## src/rtl/pop_sort_pkg.sv

```systemverilog
// Shared types and helpers for the parametrised population sorter.
// Latency: n/a (types, constants and an elaboration-time function only).
// Backpressure: n/a.
package pop_sort_pkg;

    // Sorter control states.
    typedef enum logic [1:0] {
        ST_IDLE = 2'd0,
        ST_SORT = 2'd1,
        ST_DONE = 2'd2
    } state_e;

    // Ordering modes for the compare/swap cells.
    localparam logic CMP_ASCENDING  = 1'b0;
    localparam logic CMP_DESCENDING = 1'b1;

    // Ceiling log2, used at elaboration to check the index width.
    function automatic int clog2(input int value);
        int r;
        r = 0;
        for (int i = 0; i < 31; i++) begin
            if ((1 << i) < value) begin
                r = i + 1;
            end
        end
        return r;
    endfunction

endpackage

```

## src/rtl/pop_cmp_swap.sv

```systemverilog
// Compare/swap cell: orders one adjacent (fit, idx) pair for the sort network.
// Latency: purely combinational, no state.
// Backpressure: none; outputs follow inputs.
// Ports: lo_*_i/hi_*_i = pair at slots (lo, hi); lo_*_o/hi_*_o = ordered pair;
//        swap_o = 1 when the pair was exchanged.
module pop_cmp_swap
    import pop_sort_pkg::*;
#(
    parameter int FIT_W      = 12,
    parameter int IDX_W      = 6,
    parameter bit DESCENDING = 1'b1
) (
    input  logic [FIT_W-1:0] lo_fit_i,
    input  logic [IDX_W-1:0] lo_idx_i,
    input  logic [FIT_W-1:0] hi_fit_i,
    input  logic [IDX_W-1:0] hi_idx_i,
    output logic [FIT_W-1:0] lo_fit_o,
    output logic [IDX_W-1:0] lo_idx_o,
    output logic [FIT_W-1:0] hi_fit_o,
    output logic [IDX_W-1:0] hi_idx_o,
    output logic             swap_o
);

    logic hi_ahead_fit;
    logic tie_hi_first;

    always_comb begin
        // Strictly better fitness in the high slot means it belongs lower.
        if (DESCENDING == CMP_DESCENDING) begin
            hi_ahead_fit = (hi_fit_i > lo_fit_i);
        end else begin
            hi_ahead_fit = (hi_fit_i < lo_fit_i);
        end
        // Equal fitness: lower population index goes first, keeping the order total.
        tie_hi_first = (hi_fit_i == lo_fit_i) && (hi_idx_i < lo_idx_i);
        swap_o       = hi_ahead_fit || tie_hi_first;

        if (swap_o) begin
            lo_fit_o = hi_fit_i;
            lo_idx_o = hi_idx_i;
            hi_fit_o = lo_fit_i;
            hi_idx_o = lo_idx_i;
        end else begin
            lo_fit_o = lo_fit_i;
            lo_idx_o = lo_idx_i;
            hi_fit_o = hi_fit_i;
            hi_idx_o = hi_idx_i;
        end
    end

endmodule

```

## src/rtl/pop_sorter_param.sv

```systemverilog
// Population sorter: odd-even transposition sort of N (fitness, index) pairs, early exit when stable.
// Latency: start at edge k, P<=N phases at edges k+1..k+P, done pulse in the cycle after edge k+P+1.
// Backpressure: none; wr_en/start are dropped while busy, reads are always served with 1-cycle latency.
// Ports: wr_en/wr_addr/wr_fit load a slot (IDLE only); start kicks off a sort; busy/done report progress;
//        rd_addr selects a rank, rd_idx/rd_fit return it one cycle later; phases holds the last sort's phase count.
module pop_sorter_param
    import pop_sort_pkg::*;
#(
    parameter int N          = 50,
    parameter int FIT_W      = 12,
    parameter int IDX_W      = 6,
    parameter bit DESCENDING = 1'b1
) (
    input  logic             clk,
    input  logic             rst_n,
    input  logic             wr_en,
    input  logic [IDX_W-1:0] wr_addr,
    input  logic [FIT_W-1:0] wr_fit,
    input  logic             start,
    output logic             busy,
    output logic             done,
    input  logic [IDX_W-1:0] rd_addr,
    output logic [IDX_W-1:0] rd_idx,
    output logic [FIT_W-1:0] rd_fit,
    output logic [IDX_W:0]   phases
);

    if (N < 1 || clog2(N) > IDX_W) begin : g_cfg_check
        $error("pop_sorter_param: N must be >= 1 and fit in IDX_W bits");
    end

    localparam logic [IDX_W:0] N_P   = (IDX_W+1)'(N);
    localparam logic [IDX_W:0] P_ONE = (IDX_W+1)'(1);
    localparam logic [IDX_W:0] P_TWO = (IDX_W+1)'(2);

    state_e state_q, state_d;

    logic [FIT_W-1:0] fit_q [N];
    logic [FIT_W-1:0] fit_d [N];
    logic [IDX_W-1:0] idx_q [N];
    logic [IDX_W-1:0] idx_d [N];

    logic [IDX_W:0]   p_q, p_d;
    logic             parity_q, parity_d;       // 0: even phase, 1: odd phase
    logic             prev_zero_q, prev_zero_d; // previous phase made no swaps
    logic [IDX_W:0]   phases_q, phases_d;
    logic             done_q, done_d;
    logic [IDX_W-1:0] rd_idx_q, rd_idx_d;
    logic [FIT_W-1:0] rd_fit_q, rd_fit_d;

    // Compare network: cell i orders slots (i, i+1). Even-numbered cells serve
    // even phases and odd-numbered cells serve odd phases; the last entry of
    // each array is a pass-through so the arrays stay N wide for any N.
    logic [FIT_W-1:0] lo_fit [N];
    logic [IDX_W-1:0] lo_idx [N];
    logic [FIT_W-1:0] hi_fit [N];
    logic [IDX_W-1:0] hi_idx [N];
    logic [N-1:0]     pair_swap;

    for (genvar i = 0; i < N; i++) begin : g_pair
        if (i < N - 1) begin : g_cmp
            pop_cmp_swap #(
                .FIT_W     (FIT_W),
                .IDX_W     (IDX_W),
                .DESCENDING(DESCENDING)
            ) u_cmp (
                .lo_fit_i(fit_q[i]),
                .lo_idx_i(idx_q[i]),
                .hi_fit_i(fit_q[i+1]),
                .hi_idx_i(idx_q[i+1]),
                .lo_fit_o(lo_fit[i]),
                .lo_idx_o(lo_idx[i]),
                .hi_fit_o(hi_fit[i]),
                .hi_idx_o(hi_idx[i]),
                .swap_o  (pair_swap[i])
            );
        end else begin : g_end
            assign lo_fit[i]    = fit_q[i];
            assign lo_idx[i]    = idx_q[i];
            assign hi_fit[i]    = fit_q[i];
            assign hi_idx[i]    = idx_q[i];
            assign pair_swap[i] = 1'b0;
        end
    end

    // Result of one phase at the current parity.
    logic [FIT_W-1:0] ph_fit [N];
    logic [IDX_W-1:0] ph_idx [N];
    logic             any_swap;

    always_comb begin
        ph_fit   = fit_q;
        ph_idx   = idx_q;
        any_swap = 1'b0;
        for (int s = 0; s < N; s++) begin
            if (1'(s) == parity_q) begin
                // Slot s is the low side of an active pair, unless it is the unpaired end.
                if (s < N - 1) begin
                    ph_fit[s] = lo_fit[s];
                    ph_idx[s] = lo_idx[s];
                    any_swap  = any_swap | pair_swap[s];
                end
            end else if (s > 0) begin
                // Slot s is the high side of the active pair starting at s-1.
                ph_fit[s] = hi_fit[(s > 0) ? s - 1 : 0];
                ph_idx[s] = hi_idx[(s > 0) ? s - 1 : 0];
            end
        end
    end

    // Next-state and datapath control.
    always_comb begin
        state_d     = state_q;
        p_d         = p_q;
        parity_d    = parity_q;
        prev_zero_d = prev_zero_q;
        phases_d    = phases_q;
        done_d      = 1'b0;
        fit_d       = fit_q;
        idx_d       = idx_q;

        case (state_q)
            ST_IDLE: begin
                // A write in the start cycle lands before the sort sees the data.
                if (wr_en) begin
                    for (int s = 0; s < N; s++) begin
                        if (wr_addr == IDX_W'(s)) begin
                            fit_d[s] = wr_fit;
                            idx_d[s] = IDX_W'(s);
                        end
                    end
                end
                if (start) begin
                    state_d     = ST_SORT;
                    p_d         = '0;
                    parity_d    = 1'b0;
                    prev_zero_d = 1'b0;
                end
            end
            ST_SORT: begin
                fit_d       = ph_fit;
                idx_d       = ph_idx;
                p_d         = p_q + P_ONE;
                parity_d    = ~parity_q;
                prev_zero_d = ~any_swap;
                // Two consecutive quiet phases cover every adjacent pair, so the order is final.
                if (p_d == N_P || (p_d >= P_TWO && !any_swap && prev_zero_q)) begin
                    state_d = ST_DONE;
                end
            end
            ST_DONE: begin
                done_d   = 1'b1;
                phases_d = p_q;
                state_d  = ST_IDLE;
            end
            default: begin
                state_d = ST_IDLE;
            end
        endcase
    end

    // Registered read port; addresses beyond the population read as zero.
    always_comb begin
        rd_idx_d = '0;
        rd_fit_d = '0;
        for (int s = 0; s < N; s++) begin
            if (rd_addr == IDX_W'(s)) begin
                rd_idx_d = idx_q[s];
                rd_fit_d = fit_q[s];
            end
        end
    end

    always_ff @(posedge clk) begin
        if (!rst_n) begin
            state_q     <= ST_IDLE;
            p_q         <= '0;
            parity_q    <= 1'b0;
            prev_zero_q <= 1'b0;
            phases_q    <= '0;
            done_q      <= 1'b0;
            rd_idx_q    <= '0;
            rd_fit_q    <= '0;
            for (int s = 0; s < N; s++) begin
                fit_q[s] <= '0;
                idx_q[s] <= IDX_W'(s);
            end
        end else begin
            state_q     <= state_d;
            p_q         <= p_d;
            parity_q    <= parity_d;
            prev_zero_q <= prev_zero_d;
            phases_q    <= phases_d;
            done_q      <= done_d;
            rd_idx_q    <= rd_idx_d;
            rd_fit_q    <= rd_fit_d;
            fit_q       <= fit_d;
            idx_q       <= idx_d;
        end
    end

    assign busy   = (state_q != ST_IDLE);
    assign done   = done_q;
    assign rd_idx = rd_idx_q;
    assign rd_fit = rd_fit_q;
    assign phases = phases_q;

endmodule

```

## config.mk

```make
export PLATFORM = asap7
export DESIGN_NAME = pop_sorter_param
export DESIGN_NICKNAME = d
export VERILOG_FILES = /design/src/rtl/pop_sort_pkg.sv /design/src/rtl/pop_cmp_swap.sv /design/src/rtl/pop_sorter_param.sv
export SDC_FILE = /design/constraint.sdc
export NUM_CORES = 2
export LEC_CHECK = 0
export ABC_AREA = 1
export BUFFER_PORTS_ARGS = -buffer_cell BUFx2_ASAP7_75t_R
export CORE_UTILIZATION = 31
export CORNER = BC
export CTS_BUF_LIST = BUFx16f_ASAP7_75t_R
export CTS_CLUSTER_SIZE = 24
export DETAILED_ROUTE_END_ITERATION = 10
export HOLD_SLACK_MARGIN = 15.0
export SYNTH_ARGS = -nofsm -noshare
export SYNTH_HDL_FRONTEND = slang
export SYNTH_SLANG_ARGS = --single-unit
```

## constraint.sdc

```tcl
# times in ps, capacitances in fF
create_clock -name clk -period 495 [get_ports clk]
set_input_delay 74.25 -clock clk [delete_from_list [all_inputs] [get_ports clk]]
set_output_delay 74.25 -clock clk [all_outputs]
set_load 1 [all_outputs]
```

==> impl_metrics.csv <==
group,metric,value,unit
sta,finalSetupViolCount,0,
synth,synth_largest_area_cell,"DFFHQNx1",
placement,gp_congestion,0.655,
placement,hpwl,26.3,mm
clocking,cts_buffer_depth,3,
grt,grt_overflow_total,0,
clocking,cts-root-buf,"BUFx16f",
detailed_routing,drt_first_pass_iters,7,
placement,placedInstanceArea,0.00107,mm2
run,cap_viol_max_count,0,
synth,syn-cell-area,0.00107,mm2
synth,ys.flop_type,"DFFHQNx1",
synth,yosys.area.top_type_share,25.6,%
placement,portBuffers,54,
clocking,clkSinkCount,937,
synth,syn_avg_cell_area,0.118,um2
grt,grt_max_degree,162,
clocking,htreeDepth,2,
die,dieHeight,60.7,um
detailed_routing,routed_wl,35.6,mm
power_and_ir_drop,total_power,15.7,mW
sta,max_freq,2.13,GHz
finish,finalNetCount,8845,
die,core,0.00344,mm2
clocking,clkTransAtPathRegs,17,ps
sta,tightest_slew,377,ps
die,dieArea,0.00369,mm2
finish,seqCellArea,273,um2
finish,area_delta_synth_final,1.95,%
power_and_ir_drop,power_leakage,680,nW
run_status,outcome,"finished with violations",
finish,multiInputGateArea,687,um2
synth,netlist_instances,9090,
sta,period_share,94.7,%
grt,grt_pass1_wl,50.2,mm
detailed_routing,ant_nets,0,
die,dieWidth,60.7,um
die,row_count,217,
sta,slew_headroom,-17.9,%
critical_path,critical_path_class,"reg -> reg",
critical_path,path_max_fanout,124,
critical_path,startpoint_type,"register",
synth,synth_top_cells_by_area,"DFFHQNx1 (26%), OA21x2 (13%), AO221x1 (11%)",
detailed_routing,first_iter_violations,3244,
sta,hold_ws,38.8,ps
sta,rsz0062_at_grt,"no",
clocking,cts_tree,"built",
detailed_routing,route.vias.total,93400,
finish,drive_gt1_share,30.1,%
sta,period_minus_slack,469,ps
run_status,violations,"max-slew violations",
synth,seq_area_frac_synth,25.6,%
synth,synth.distinct_cells,41,
synth,ys_warn_count,1,
synth,synth_seq_cells,937,
sta,tns,0,ps
finish,fillers,15300,
clocking,ctsHoldBuffers,1,
clocking,clk_latency,82,ps
detailed_routing,wl_per_cell,3.74,um
critical_path,arrival,539,ps
synth,synthArstFlopShare,0,%
critical_path,required,565,ps
clocking,cts_buffers,53,
critical_path,crit_path_end_kind,"register",
die,ios,55,
sta,skew,12.6,ps
power_and_ir_drop,ir_drop,5590,uV
synth,synth_fp_nets,9118,
sta,slew_viol_final,155,
grt,track_usage,10.9,%
clocking,cts_repair_resize_count,0,
die,start_util,31.1,%
finish,fin_area,0.00109,mm2
finish,diodes,0,
sta,final_hold_viol_count,0,
clocking,post_cts.repair.setup_buffers,0,
power_and_ir_drop,powerDensity,14500,mW/mm2
detailed_routing,vias_per_cell,9.82,
detailed_routing,drc_errors,0,
hold_path,hp-class,"in -> reg",
grt,grt_pass1_vias,77400,
synthesized netlist by cell type, types with 139 or more instances:
| cell | count |
|---|---|
| AO21x1 | 669 |
| AOI22x1 | 250 |
| OA21x2 | 1373 |
| INVx1 | 1328 |
| AOI21x1 | 139 |
| NAND2x1 | 663 |
| DFFHQNx1 | 937 |
| AND2x2 | 251 |
| BUFx2 | 604 |
| AND3x1 | 220 |
| AO22x1 | 144 |
| NOR2x1 | 470 |
| AO221x1 | 799 |
| OA211x2 | 404 |
layout by cell type, fill, tap and decap left out, types with 54 or more instances in the layout:
cell	count
BUFx3	215
BUFx16f	61
MAJx2	112
DFFHQNx1	937
AO22x1	144
AOI21x1	139
AOI22x1	250
AO21x1	669
NAND3x1	131
BUFx2	54
NOR3x1	82
AND3x1	218
OA21x2	1373
INVx1	1335
AO32x1	62
OA211x2	404
NOR2x1	469
NAND2x1	663
XNOR2x2	81
AND2x2	251
AO221x1	799
OAI21x1	104
routing by layer:
metal,up-vias,GRT usage (%),wire [um]
M1,32300,-,-
M2,51400,25.6,12200
M3,9028,22.3,17200
M4,650,3.00,5170
M5,10,2.00,1060
M6,2,0.00662,7
M7,-,0.0208,7
stage by stage:
step / setup WS, ps / utilization (%) / instances
final: 26.3 / 31.7 / 9513
after global routing: 38.6 / 31.7 / 9513
after CTS: 59.5 / 31.7 / 9511
after detailed placement: -17.9 / 31.1 / 9412
after global placement: -13.0 / 31.1 / 9412
after floorplan: 54.3 / - / 9090
path summary, 6_finish.rpt:
check	from	cells after the start	to	slack (ps)
worst max-delay path	parity_q	5	idx_q[150]	26
worst min register to register	prev_zero_q	2	prev_zero_q	47
worst min-delay path	start	5	state_q[0]	39
worst max register to register	parity_q	5	idx_q[150]	26
logic make-up after synthesis:
kind of cell    count (synthesis)  synth area share [%]
compound gates               4031                  43.9
xor+xnor                       87                  1.31
fa+ha+maj                     112                  1.38
buf+inv                      1977                  10.2
flops                         937                  25.6
simple gates                 1946                  17.7
sequential cells by signal, indices dropped and copies added (netlist names):
register / flops
rd_idx: 6
fit_q: 600
parity_q: 1
hi_idx: 6
state_q: 2
rd_fit: 12
p_q: 7
prev_zero_q: 1
idx_q: 294
done: 1
phases: 7
power breakdown:
part | switching [mW] | internal (mW) | total [mW]
combinational | 4.56 | 3.90 | 8.46
sequential | 0.960 | 4.05 | 5.01
clock | 1.16 | 1.12 | 2.28
total | 6.68 | 9.07 | 15.7
layout make-up:
type	count	share of cell area, %
multi-input cells	6176	63.0
clock inverters	39	0.262
inverters	1329	5.34
flip-flops and latches	937	25.1
repair buffers	320	2.80
well taps	653	1.75
clock buffers	59	1.74
worst max-delay path: stages, from the launching register on:
cell and delay, ps:
DFFHQNx1 71, INVx1 65, AND3x4 72, BUFx6f 45, AO221x1 59, OA211x2 27
(Power assumes the default switching activity.)
